**src/rtl/bist_misr.sv**
```systemverilog
// Multiple-input signature register for BIST response compaction.
// Frames a session with running/bist_end and registers a pass/fail verdict against golden values.
module bist_misr #(
    parameter int unsigned     WIDTH  = 16,
    parameter logic [WIDTH-1:0] POLY  = 16'h002D,
    parameter logic [WIDTH-1:0] SEED  = 16'h0001,
    parameter logic [WIDTH-1:0] GOLDEN = 16'h0000,
    parameter int unsigned     CW     = 16,
    parameter logic [CW-1:0]   NVEC   = 16'd1000
) (
    input  logic             clk,
    input  logic             reset,
    input  logic             running,
    input  logic             bist_end,
    input  logic             resp_valid,
    input  logic [WIDTH-1:0] resp_in,
    output logic [WIDTH-1:0] signature,
    output logic [CW-1:0]    vec_cnt,
    output logic             busy,
    output logic             done,
    output logic             pass
);

    typedef enum logic [1:0] {StIdle, StCompact, StDone} state_e;

    state_e           state_q, state_d;
    logic [WIDTH-1:0] sig_q, sig_d;
    logic [CW-1:0]    cnt_q, cnt_d;
    logic             pass_q, pass_d;
    logic             busy_q, busy_d;
    logic             done_q, done_d;

    always_ff @(posedge clk or negedge reset) begin
        if (!reset) begin
            state_q <= StIdle;
            sig_q   <= SEED;
            cnt_q   <= '0;
            pass_q  <= 1'b0;
            busy_q  <= 1'b0;
            done_q  <= 1'b0;
        end else begin
            state_q <= state_d;
            sig_q   <= sig_d;
            cnt_q   <= cnt_d;
            pass_q  <= pass_d;
            busy_q  <= busy_d;
            done_q  <= done_d;
        end
    end

    always_comb begin
        state_d = state_q;
        sig_d   = sig_q;
        cnt_d   = cnt_q;
        pass_d  = pass_q;
        unique case (state_q)
            StIdle: begin
                pass_d = 1'b0;
                if (running) begin
                    sig_d   = SEED;
                    cnt_d   = '0;
                    state_d = StCompact;
                end
            end
            StCompact: begin
                // bist_end wins over both abort and a same-cycle response word
                if (bist_end) begin
                    pass_d  = (sig_q == GOLDEN) && (cnt_q == NVEC);
                    state_d = StDone;
                end else if (!running) begin
                    pass_d  = 1'b0;
                    state_d = StIdle;
                end else if (resp_valid) begin
                    sig_d = {sig_q[WIDTH-2:0], 1'b0} ^ (sig_q[WIDTH-1] ? POLY : '0) ^ resp_in;
                    if (cnt_q != '1) begin
                        cnt_d = cnt_q + 1'b1;
                    end
                end
            end
            StDone: begin
                if (!bist_end) begin
                    pass_d  = 1'b0;
                    state_d = StIdle;
                end
            end
            default: begin
                pass_d  = 1'b0;
                state_d = StIdle;
            end
        endcase
        busy_d = (state_d == StCompact);
        done_d = (state_d == StDone);
    end

    assign signature = sig_q;
    assign vec_cnt   = cnt_q;
    assign busy      = busy_q;
    assign done      = done_q;
    assign pass      = pass_q;

endmodule

```
**config.mk**
```make
export PLATFORM = asap7
export DESIGN_NAME = bist_misr
export DESIGN_NICKNAME = d
export VERILOG_FILES = /design/src/rtl/bist_misr.sv
export SDC_FILE = /design/constraint.sdc
export NUM_CORES = 1
export LEC_CHECK = 0
export BUFFER_PORTS_ARGS = -buffer_cell BUFx2_ASAP7_75t_R
export CORE_UTILIZATION = 35
export CORNER = BC
export CTS_CLUSTER_DIAMETER = 5
export DETAILED_ROUTE_END_ITERATION = 10
export PLACE_DENSITY = 0.55
export SETUP_SLACK_MARGIN = 50.0
export SYNTH_ARGS = -nofsm -noshare
export SYNTH_HDL_FRONTEND = slang
export SYNTH_SLANG_ARGS = --single-unit
```
**constraint.sdc**
```tcl
# times in ps, capacitances in fF
create_clock -name clk -period 278 [get_ports clk]
set_input_delay 55.6 -clock clk [delete_from_list [all_inputs] [get_ports clk]]
set_output_delay 55.6 -clock clk [all_outputs]
set_load 2 [all_outputs]
```
## Yosys cells after proc, flatten, opt, wreduce, memory -nomap -nowiden

Index checks and enable logic that the tools add are counted.

| operators by class | value |
|---|---|
| bitwise operators | 2 |
| equal/unequal tests | 13 |
| multiplexer cells | 21 |
| add/sub/neg operators | 1 |
| reduce and logical (&&, ||, !) cells | 7 |

Operators with widths:

| kind | number |
|---|---|
| 16-bit 2-to-1 mux | 9 |
| 16-bit one-hot mux with 2 select lines | 2 |
| 16-bit by 1-bit adder with 16-bit output, second input constant | 1 |
| 16-bit by 10-bit == test with 1-bit output, second input constant | 1 |
| 16-bit logical NOT | 1 |
| 16-bit inequality test, second input constant | 1 |
| 16-bit XOR | 1 |
| 16-bit by 6-bit XOR with 16-bit output | 1 |
| 2-bit inequality test, second input constant | 6 |
| 2-bit 2-to-1 mux | 4 |
| 6-bit 2-to-1 mux | 1 |
| 2-bit one-hot mux with 3 select lines | 1 |
| 6-bit AND reduction | 1 |
| 5-bit AND reduction | 1 |
| 2-bit by 1-bit == test with 1-bit output, second input constant | 2 |
| 2-bit == test, second input constant | 2 |
| 1-bit 2-to-1 mux | 3 |
| 3-bit inequality test, second input constant | 1 |
| 2-bit logical NOT | 1 |
| 1-bit one-hot mux with 2 select lines | 1 |
| 2-bit AND reduction | 1 |
| 2-bit nonzero test | 1 |
| 1-bit logical AND | 1 |

| word-level totals | value |
|---|---|
| word-level logic and storage cells | 50 |
| register bits after elaboration | 37 |

## Longest topological paths before layout

Gate-level depths: netlist (run 1).

| depth | value |
|---|---|
| depth in word-level cells | 7 |
| depth in mapped cells | 8 |

## Least setup slack after synthesis (run 1)

No wires, ideal clock.

| path | value |
|---|---|
| path type | reg-to-reg |
| start point | reg cnt_q[1] (netlist: vec_cnt[1]) |
| end point | reg cnt_q[4] (netlist: vec_cnt[4]) |
| cell stages (with the launch flop) | 9 |
| setup slack | 58.9 ps |
| library setup time | 14.6 ps |
| clock period less this slack | 219.1 ps |
| arrival time | 204.5 ps |
| cells stage by stage | DFFASRHQNx1 > OR2x2 > BUFx2 > OR4x2 > OA211x2 > BUFx6f > BUFx12f > NAND2x2 > AO21x2 |

| on the way | value |
|---|---|
| cells in the longest elaborated chain, start to end | 6 |
| elaborated cells on any way between the ends | 9 |
| classes of those cells | add/sub: 1; eq/ne: 2; mux: 5; reduce/logical: 1 |

Ends and longest elaborated chain:

| item | RTL line | text |
|---|---|---|
| from (decl) | 28 | `logic [CW-1:0] cnt_q, cnt_d;` |
| from (signal assigned) | 44 | `cnt_q <= cnt_d;` |
| 16-bit by 1-bit adder with 16-bit output | 76 | `cnt_d = cnt_q + 1'b1;` |
| 16-bit 2-to-1 mux | 75 | `if (cnt_q != '1) begin` |
| 16-bit 2-to-1 mux | 73 | `end else if (resp_valid) begin` |
| 16-bit 2-to-1 mux | 70 | `end else if (!running) begin` |
| 16-bit 2-to-1 mux | 67 | `if (bist_end) begin` |
| 16-bit one-hot mux with 2 select lines | 56 | `unique case (state_q)` |

Several ways; a longest one is shown, not always the timed one. The select of a mux whose other input is x is not followed.
A chain may end at the register's enable or synchronous reset.

## Worst setup path after layout (run 1)

| path | value |
|---|---|
| start point | reg cnt_q[2] (netlist: vec_cnt[2]) |
| end point | reg cnt_q[15] (netlist: vec_cnt[15]) |

The elaborated chain is that of the path after synthesis.

==> reports/metrics.yaml, run 1 <==
finish:
  regArea_um2: 13.3
  n_antenna_cell: 0
  final_common_cell: "BUFx2"
  area_growth_syn_to_layout_pct: 28.0
  layout_common_cells: "60 x BUFx2, 39 x INVx1, 35 x DFFASRHQNx1, 35 x TIEHIx1, 16 x OAI22x1"
  final_cell_area_um2: 39.0
  multiInputGateArea_um2: 14.6
  nFillCells: 493
  postLayoutCoreUtil_pct: 45.7
  drive_above_1_share_pct: 38.8
  instances_no_fill: 375
  final_net_count: 328
synth:
  synth_flop_cell: "DFFASRHQNx1"
  ys_seq_area_share_pct: 43.6
  syn_area_per_cell_um2: 0.148
  ys_seq_elements: 35
  synth_cells: 206
  yosys.cell_types.count: 32
  synth_area_um2: 30.4
  yosysWarnings: 1
  synth_async_sr_flop_share_pct: 100
power:
  cellPowerDensity_nw_per_um2: 9830
  worst_ir_drop_vdd_mv: 2.50
  leakage_nw: 19.6
sta:
  maxSlewViolCount: 0
  fin_skew_ps: 3.26
  slew_headroom_pct: 63.4
  min_period_over_period_pct: 80.5
  hold_viol: 0
  setup_tns_ps: 0
  setup_viol: 0
  worst_slew_pin_slew_ps: 117
  layout_min_cycle_time_ps: 224
  grt_setup_unrepaired: "false"
  max_clock_freq_ghz: 4.47
route:
  drc_errors: 0
  wl_m3_um: 328
  vias: 2274
  wl_m2_um: 254
  drtAntennaViolNets: 0
  wirelength_um: 677
  drtIter0Drc: 58
  avgViaCountPerCell: 6.06
  routedWlPerCell_um: 1.81
  drt_first_pass_iters: 2
  m4_length_um: 69
grt:
  grt_remaining_overflow: 0
  grt_pass1_vias: 2134
  grt_pass1_wl_mm: 1.04
  grt_usage_pct: 6.54
  grt_max_degree: 36
placement:
  post-place-cells: 357
  place_congestion: 0.535
  detailed_place_hpwl_um: 484
  placed_area_um2: 37.2
  portBuffers: 55
floorplanning:
  core-area_um2: 85.3
  die-area_um2: 128
  start_util_pct: 35.7
  pin_count: 56
  die_y_um: 11.3
  rows: 34
  fp.dieW_um: 11.3
worst_setup_path:
  cp.required_ps: 302
  path_delay_family: "simple AND/OR/NAND/NOR gates"
  cp_num_buf_inv: 0
  cp_max_fo: 5
  arrival_ps: 248
  cp-end-kind: "register"
  critPathSlowestCell: "DFFASRHQNx1"
  cp_cell_sequence: "OR4x1, OR3x4, OR3x1, OR5x1, AOI22x1"
  worstSetupPathType: "reg2reg"
  crit_path_start_kind: "register"
  slowest_delay_ps: 55
cts:
  clockRootBuffer: "BUFx2"
  cts_sinks: 35
  htree_num_levels: 2
  cts_tree: "built"
  clock_path_buffers: 2
  cts_buffers: 5
  clk_pin_slew_ps: 24
  clkLatencyLatePin_ps: 38
  post_cts_resized: 0
status:
  status: "completed"
job:
  maxCapViolations: 0
min_path:
  min_path_type: "in2reg"
[path summary, 6_finish.rpt]
check / start / end / slack, ps / cells past startpoint
max: vec_cnt[2]$_DFFE_PN0P_ / vec_cnt[15]$_DFFE_PN0P_ / 54 / 5
min: bist_end / done$_DFF_PN0_ / 32 / 2
max reg2reg: vec_cnt[2]$_DFFE_PN0P_ / vec_cnt[15]$_DFFE_PN0P_ / 54 / 5
min reg2reg: vec_cnt[8]$_DFFE_PN0P_ / vec_cnt[8]$_DFFE_PN0P_ / 44 / 1
max in group asynchronous: reset / signature[0]$_DFFE_PN1P_ / 195 / 1
min in group asynchronous: reset / vec_cnt[8]$_DFFE_PN0P_ / 35 / 1
[sequential cells by signal, summed over array words and instances (netlist names)]
signal	flops
busy	1
done	1
pass	1
signature	16
vec_cnt	16
[routing by layer]
layer / global-route usage, % / up-vias / part of all wire (%)
M7: 0 / - / 0
M1: - / 870 / -
M3: 12.6 / 108 / 48
M4: 3.60 / 28 / 10
M2: 14.0 / 1268 / 38
M6: 0 / 0 / 0
M5: 1.93 / 0 / 3.7
[synth_stat cells (all sizes together), types with 2 or more instances]
cell,count,share of area (%)
NOR2,3,0.86
BUF,9,3.3
DFFASRHQN,35,44
INV,39,5.6
AND5,3,1.1
OR2,4,1.1
AND3,2,0.57
OR4,8,2.7
OR3,8,2.4
AOI22,3,1.4
AND2,5,1.4
AOI21,5,1.9
XNOR2,8,4.2
OR5,4,1.5
AO21,7,2.1
OAI22,16,7.7
XOR2,12,6.3
NAND2,10,3.1
OA21,7,2.3
AND4,8,2.7
OAI21,5,1.9
[kinds of logic (layout without fill, tap and decap cells)]
family                 after synthesis  in the layout  synth area share [%]
AND/OR/NAND/NOR                     55             55                  17.6
buffers and inverters               48            114                  8.86
AO/OA/AOI/OAI                       47             48                  19.3
flip-flops                          35             35                  43.6
XOR/XNOR                            20             20                  10.5
other                                1             35                 0.144
[per-stage QoR]
step | power [W] | hold slack (ps) | worst slack, ps
CTS | 0.000383 | 31.4 | 50.2
finish | 0.000383 | 32.2 | 54.1
global placement | 0.000254 | 43.1 | 48.5
floorplan | 0.000231 | 29.8 | 58.9
global route | 0.000396 | 30.9 | 50.8
detailed placement | 0.000253 | 43.5 | 44.8
[layout make-up]
| cell class | count | area share, % |
|---|---|---|
| well taps | 68 | 5.09 |
| flip-flops and latches | 35 | 34.1 |
| inverters | 39 | 4.38 |
| tie cells | 35 | 3.93 |
| multi-input cells | 123 | 37.4 |
| clock buffers | 7 | 1.98 |
| repair buffers | 68 | 13.2 |
[where the power goes]
group	leakage, nW	switching [W]	total (W)	internal [W]
registers	3.57	0.0000141	0.000140	0.000126
clock network	0.598	0.0000631	0.000128	0.0000646
logic	15.4	0.0000576	0.000116	0.0000579
total	19.6	0.000135	0.000383	0.000248
[what timing repair did]
action,4_1_cts,5_1_grt
setup endpoints to repair,8,14
cloned,0,1
pin swaps,1,1
setup buffers,7,3
hold buffers,0,0
[worst register-to-register path, delay by kind of cell (launching register included)]
kind | cells | stage delay [ps]
AND/OR/NAND/NOR | 4 | 143
flip-flops | 1 | 55
AO/OA/AOI/OAI | 1 | 12
No activity file was read; power rests on OpenSTA's default activity.
==> inputs of run 2 (changes only) <==
- clock period: 278 -> 230 ps (I/O delays scaled with it)
==> run 2 against run 1 <==
Critical path depth grew 1. Sequential share of layout area shrank 2.1 points. Flip-flop and latch count unchanged. Routed wire length is 2.8% higher. Core utilization rose by 3.0 points. Combinational power up 28%. Worst hold slack got worse by 9.3 ps. Die area stayed put. Via count grew 5.9%. Final area is 6.6% higher. Global-route usage rose by 0.31 points. First-iteration DRC count decreased by 22%.
==> reports/metrics.yaml, run 2 (synthesis gave the netlist of run 1 again) <==
status:
  status: "completed"  # unchanged
placement:
  detailed_place_hpwl_um: 511  # was 484 um
  place_congestion: 0.524  # was 0.535
  pre_cts_ws_ps: 18.8  # was 44.8 ps
  portBuffers: 55  # unchanged
worst_setup_path:
  slowest_delay_ps: 47  # was 55 ps
  worstSetupPathType: "reg2reg"  # unchanged
  cp_max_fo: 4  # was 5
  cp_num_buf_inv: 1  # was 0
  cp-end-kind: "register"  # unchanged
  path_delay_family: "simple AND/OR/NAND/NOR gates"  # unchanged
  critPathSlowestCell: "DFFASRHQNx1"  # unchanged
  cp.depth: 6  # was 5
  crit_path_start_kind: "register"  # unchanged
  arrival_ps: 223  # was 248 ps
  cp_cell_sequence: "OR4x1, OR3x4, OR3x1, BUFx3, OR3x1, AOI21x1"  # was OR4x1, OR3x4, OR3x1, OR5x1, AOI22x1
  critPathMostFrequentCell: "OR3x1"
  cp.required_ps: 256  # was 302 ps
  r2r_cells: 6  # was 5
floorplanning:
  start_util_pct: 35.7  # unchanged
  fp.dieW_um: 11.3  # unchanged
  die_y_um: 11.3  # unchanged
  rows: 34  # unchanged
  core-area_um2: 85.3  # unchanged
  die-area_um2: 128  # unchanged
  pin_count: 56  # unchanged
grt:
  grt_usage_pct: 6.86  # was 6.54%
  grt_pass1_wl_mm: 1.10  # was 1.04 mm
  grt_max_degree: 36  # unchanged
  grt_remaining_overflow: 0  # unchanged
  grt_pass1_vias: 2355  # was 2134
cts:
  clockRootBuffer: "BUFx2"  # unchanged
  clk_pin_slew_ps: 24  # about the same
  cts_sinks: 35  # unchanged
  cts_tree: "built"  # unchanged
  htree_num_levels: 2  # unchanged
  cts_buffers: 5  # unchanged
  clock_path_buffers: 2  # unchanged
  clkLatencyLatePin_ps: 38  # about the same
power:
  leakage_nw: 24.0  # was 19.6 nW
  worst_ir_drop_vdd_mv: 3.06  # was 2.50 mV
  cellPowerDensity_nw_per_um2: 11300  # was 9830 nW/um^2
sta:
  setup_ws_ps: 32.5  # was 54.1 ps
  maxSlewViolCount: 0  # unchanged
  worst_slew_pin_slew_ps: 121  # was 117 ps
  setup_viol: 0  # unchanged
  min_period_over_period_pct: 85.9  # was 80.5%
  grt_setup_unrepaired: "true"  # was false
  max_clock_freq_ghz: 5.06  # was 4.47 GHz
  hold_viol: 0  # unchanged
  slew_headroom_pct: 62.1  # was 63.4%
  layout_min_cycle_time_ps: 198  # was 224 ps
  fin_skew_ps: 3.46  # was 3.26 ps
  setup_tns_ps: 0  # unchanged
finish:
  final_net_count: 353  # was 328
  layout_common_cells: "57 x BUFx2, 38 x BUFx3, 35 x DFFASRHQNx1, 35 x TIEHIx1, 34 x INVx1"  # was 60 x BUFx2, 39 x INVx1, 35 x DFFASRHQNx1, 35 x TIEHIx1, 16 x OAI22x1
  n_antenna_cell: 0  # unchanged
  drive_above_1_share_pct: 45.2  # was 38.8%
  final_common_cell: "BUFx2"  # unchanged
  area_growth_syn_to_layout_pct: 36.4  # was 28.0%
  postLayoutCoreUtil_pct: 48.7  # was 45.7%
job:
  maxCapViolations: 0  # unchanged
route:
  drt_first_pass_iters: 2  # unchanged
  avgViaCountPerCell: 6.02  # was 6.06
  drtIter0Drc: 45  # was 58
  highest_layer: "M5"  # unchanged
  routedWlPerCell_um: 1.74  # was 1.81 um
  wirelength_um: 696  # was 677 um
  m4_length_um: 75  # was 69 um
  drc_errors: 0  # unchanged
  wl_m3_um: 330  # was 328 um
  drtAntennaViolNets: 0  # unchanged
  wl_m2_um: 264  # was 254 um
  vias: 2408  # was 2274
min_path:
  min_path_type: "in2reg"  # unchanged
  min_path_cells: 2  # unchanged
-- run 2: changes by cell type in the layout (fill, tap and decap cells not counted) --
| cell | previous run | this run |
|---|---|---|
| BUFx3 | 13 | 38 |
| INVx2 | 0 | 4 |
| NOR2x1 | 3 | 2 |
| BUFx2 | 60 | 57 |
| INVx1 | 39 | 34 |
| INVx4 | 0 | 1 |
| NOR2x2 | 0 | 1 |
| BUFx6f | 0 | 3 |
-- run 2: worst paths after layout --
kind,startpoint,end,slack [ps]
max,vec_cnt[5]$_DFFE_PN0P_,vec_cnt[13]$_DFFE_PN0P_,32
max reg2reg,vec_cnt[5]$_DFFE_PN0P_,vec_cnt[13]$_DFFE_PN0P_,32
min,bist_end,done$_DFF_PN0_,23
max in group asynchronous,reset,signature[0]$_DFFE_PN1P_,155
min in group asynchronous,reset,vec_cnt[14]$_DFFE_PN0P_,26
min reg2reg,signature[10]$_DFFE_PN0P_,signature[10]$_DFFE_PN0P_,46
-- run 2: layer usage --
metal	vias up	GRT usage (%)
M3	141	13.6
M1	920	-
M7	-	0
M6	0	0
M2	1319	14.9
M4	28	3.41
M5	0	1.77
-- run 2: power by group --
part	leakage (nW)	internal [W]	switching (W)	total (W)
Sequential	3.57	0.000152	0.0000146	0.000166
Clock	0.598	0.0000781	0.0000761	0.000154
Combinational	19.8	0.0000745	0.0000734	0.000148
Total	24.0	0.000304	0.000164	0.000468
-- run 2: final cells by class --
cell class                      instances  area (um^2)
Clock buffer                            7        0.773
Fill cell                             464         43.7
Inverter                               39         1.81
Multi-Input combinational cell        123         14.6
Sequential cell                        35         13.3
Tap cell                               68         1.98
Tie cell                               35         1.53
Timing Repair Buffer                   93         7.55
-- run 2: timing repair --
item | 4_1_cts | 5_1_grt
hold buffers | 0 | 0
pin swaps | 15 | 5
endpoints found under the setup margin | 20 | 24
setup buffers | 11 | 9
cloned | 1 | 0
resized for setup | 4 | 11
-- run 2: through the flow --
| stage | std cells | total power (W) | area [um^2] | hold WS (ps) |
|---|---|---|---|---|
| 5_1_grt | 400 | 0.000484 | 41.5 | 21.7 |
| 4_1_cts | 391 | 0.000468 | 40.5 | 21.7 |
| 3_5_place_dp | 372 | 0.000308 | 38.5 | 45.8 |
| 3_3_place_gp | 372 | 0.000308 | 38.5 | 45.7 |
| 6_report | 400 | 0.000468 | 41.5 | 22.9 |
| 2_1_floorplan | 240 | 0.000279 | 32.0 | 20.2 |
==> inputs of run 3 (changes only) <==
- BUFFER_PORTS_ARGS: -buffer_cell BUFx2_ASAP7_75t_R -> -buffer_cell BUFx4_ASAP7_75t_R
- CORE_UTILIZATION: 35 -> 54
- PLACE_DENSITY: 0.55 -> 0.79
==> run 3 against run 2 <==
Core utilization rose by 31 points. Global-route usage rose by 2.7 points. Final cell count fell by 2.0%. Sequential share of layout area fell by 1.4 points. Power rose by 3.4%. Worst hold slack got worse by 8.6 ps. Register-to-register slack barely moved. Die area fell by 30%. Largest power group is now combinational cells.
==> reports/metrics.yaml, run 3 (synthesis gave the netlist of run 1 again) <==
finish:
  final_net_count: 358  # was 353
  drive_above_1_share_pct: 47.0  # was 45.2%
  layout_common_cells: "54 x BUFx4, 37 x BUFx3, 35 x DFFASRHQNx1, 35 x TIEHIx1, 31 x INVx1"  # was 57 x BUFx2, 38 x BUFx3, 35 x DFFASRHQNx1, 35 x TIEHIx1, 34 x INVx1
  final_common_cell: "BUFx4"  # was BUFx2
  instances_no_fill: 392  # was 400
  n_antenna_cell: 0  # unchanged
  area_growth_syn_to_layout_pct: 42.5  # was 36.4%
floorplanning:
  fp.dieW_um: 9.51  # was 11.3 um
  die_y_um: 9.51  # was 11.3 um
  start_util_pct: 56.0  # was 35.7%
  rows: 27  # was 34
  die-area_um2: 90.4  # was 128 um^2
  pin_count: 56  # unchanged
  core-area_um2: 54.3  # was 85.3 um^2
grt:
  grt_pass1_wl_mm: 1.09  # was 1.10 mm
  grt_pass1_vias: 2322  # was 2355
  grt_usage_pct: 9.59  # was 6.86%
  grt_max_degree: 36  # unchanged
  grt_remaining_overflow: 0  # unchanged
placement:
  detailed_place_hpwl_um: 495  # was 511 um
  place_congestion: 0.547  # was 0.524
  pre_cts_ws_ps: 15.7  # was 18.8 ps
  post-place-cells: 357  # was 372
  portBuffers: 55  # unchanged
power:
  p_total_w: 0.000484  # was 0.000468 W
  worst_ir_drop_vdd_mv: 4.12  # was 3.06 mV
  p_clk_share_pct: 30.8  # was 32.9%
  p_switching_w: 0.000167  # was 0.000164 W
  cellPowerDensity_nw_per_um2: 11200  # was 11300 nW/um^2
  intPower_w: 0.000318  # was 0.000304 W
  leakage_nw: 27.1  # was 24.0 nW
  combPwrFrac_pct: 34.7  # was 31.6%
  switching_share_pct: 34.4  # was 35.0%
  p_seq_share_pct: 34.4  # was 35.5%
route:
  wl_m2_um: 237  # was 264 um
  wirelength_um: 694  # was 696 um
  routedWlPerCell_um: 1.77  # was 1.74 um
  drtAntennaViolNets: 0  # unchanged
  drc_errors: 0  # unchanged
  m4_length_um: 86  # was 75 um
  vias: 2483  # was 2408
  avgViaCountPerCell: 6.33  # was 6.02
  drtIter0Drc: 39  # was 45
  drt_first_pass_iters: 3  # was 2
  wl_m3_um: 341  # was 330 um
sta:
  fin_skew_ps: 3.94  # was 3.46 ps
  slew_headroom_pct: 77.6  # was 62.1%
  grt_setup_unrepaired: "true"  # unchanged
  hold_viol: 0  # unchanged
  maxSlewViolCount: 0  # unchanged
  setup_tns_ps: 0  # unchanged
  layout_min_cycle_time_ps: 197  # was 198 ps
  setup_viol: 0  # unchanged
  max_clock_freq_ghz: 5.09  # was 5.06 GHz
  worst_slew_pin_slew_ps: 71.6  # was 121 ps
  setup_ws_ps: 33.4  # was 32.5 ps
  min_period_over_period_pct: 85.5  # was 85.9%
worst_setup_path:
  worstSetupPathType: "reg2reg"  # unchanged
  cp.required_ps: 254  # was 256 ps
  cp_max_fo: 4  # unchanged
  arrival_ps: 220  # was 223 ps
  crit_path_start_kind: "register"  # unchanged
  cp-end-kind: "register"  # unchanged
cts:
  cts_sinks: 35  # unchanged
  cts_tree: "built"  # unchanged
  cts_buffers: 5  # unchanged
  clkLatencyLatePin_ps: 38  # about the same
  clock_path_buffers: 2  # unchanged
  clk_pin_slew_ps: 25  # was 24 ps
  clockRootBuffer: "BUFx2"  # unchanged
  htree_num_levels: 2  # unchanged
  cts_hold_buf: 0  # unchanged
min_path:
  min_path_type: "in2async"  # was in2reg
job:
  maxCapViolations: 0  # unchanged
status:
  status: "completed"  # unchanged
-- run 3: changes by cell type in the layout (fill, tap and decap cells not counted), sizes merged --
cell and delta:
BUF +6
-- run 3: metal layers --
layer	vias up	track usage [%]	part of all wire, %
M7	-	0	0
M6	0	0	0
M5	0	3.45	4.0
M4	31	3.08	12
M3	195	18.8	49
M2	1326	21.6	34
M1	931	-	-
-- run 3: what timing repair did --
action                                 4_1_cts  5_1_grt
gates resized for setup                      3       14
endpoints found under the hold margin        0        0
setup endpoints to repair                   21       29
setup buffers                               15       11
gates cloned                                 1        0
pin swaps                                   20        5
-- run 3: path summary, 6_finish.rpt --
check	startpoint	endpoint	slack [ps]	depth (start not counted)
max	vec_cnt[9]$_DFFE_PN0P_	vec_cnt[15]$_DFFE_PN0P_	33	5
min	reset	signature[11]$_DFFE_PN0P_	14	1
max reg2reg	vec_cnt[9]$_DFFE_PN0P_	vec_cnt[15]$_DFFE_PN0P_	33	5
min reg2reg	signature[10]$_DFFE_PN0P_	signature[10]$_DFFE_PN0P_	46	1
max in group asynchronous	reset	signature[0]$_DFFE_PN1P_	176	1
min in group clk	bist_end	done$_DFF_PN0_	24	2
-- run 3: power groups by stage --
stage | clock network (W) | logic (W) | registers, W
4_1_cts | 0.000148 | 0.000159 | 0.000167
2_1_floorplan | 0 | 0.000109 | 0.000171
3_3_place_gp | 0 | 0.000148 | 0.000172
6_report | 0.000149 | 0.000168 | 0.000167
5_1_grt | 0.000153 | 0.000174 | 0.000168
3_5_place_dp | 0 | 0.000149 | 0.000172
-- run 3: per-stage QoR --
step | util [%] | hold WS [ps] | instance area (um^2)
after floorplan | - | 20.2 | 32.0
after global placement | 73.0 | 45.2 | 39.7
after detailed placement | 73.0 | 45.5 | 39.7
after CTS | 77.5 | 16.2 | 42.1
after global routing | 79.9 | 14.5 | 43.4
final | 79.9 | 14.3 | 43.4
-- run 3: final cells by class --
class | instances | area [um^2]
tie cells | 35 | 1.53
clock buffers | 8 | 0.787
well taps | 54 | 1.57
repair buffers | 98 | 9.77
fillers | 270 | 10.9
flip-flops and latches | 35 | 13.3
multi-input cells | 123 | 14.6
inverters | 39 | 1.85
-- run 3: worst max-delay path, cell delays in order, from the launching register on --
cell,delay (ps)
DFFASRHQNx1,46
OR4x1,35
OR3x4,36
OR3x1,24
OR5x1,29
AOI22x1,11
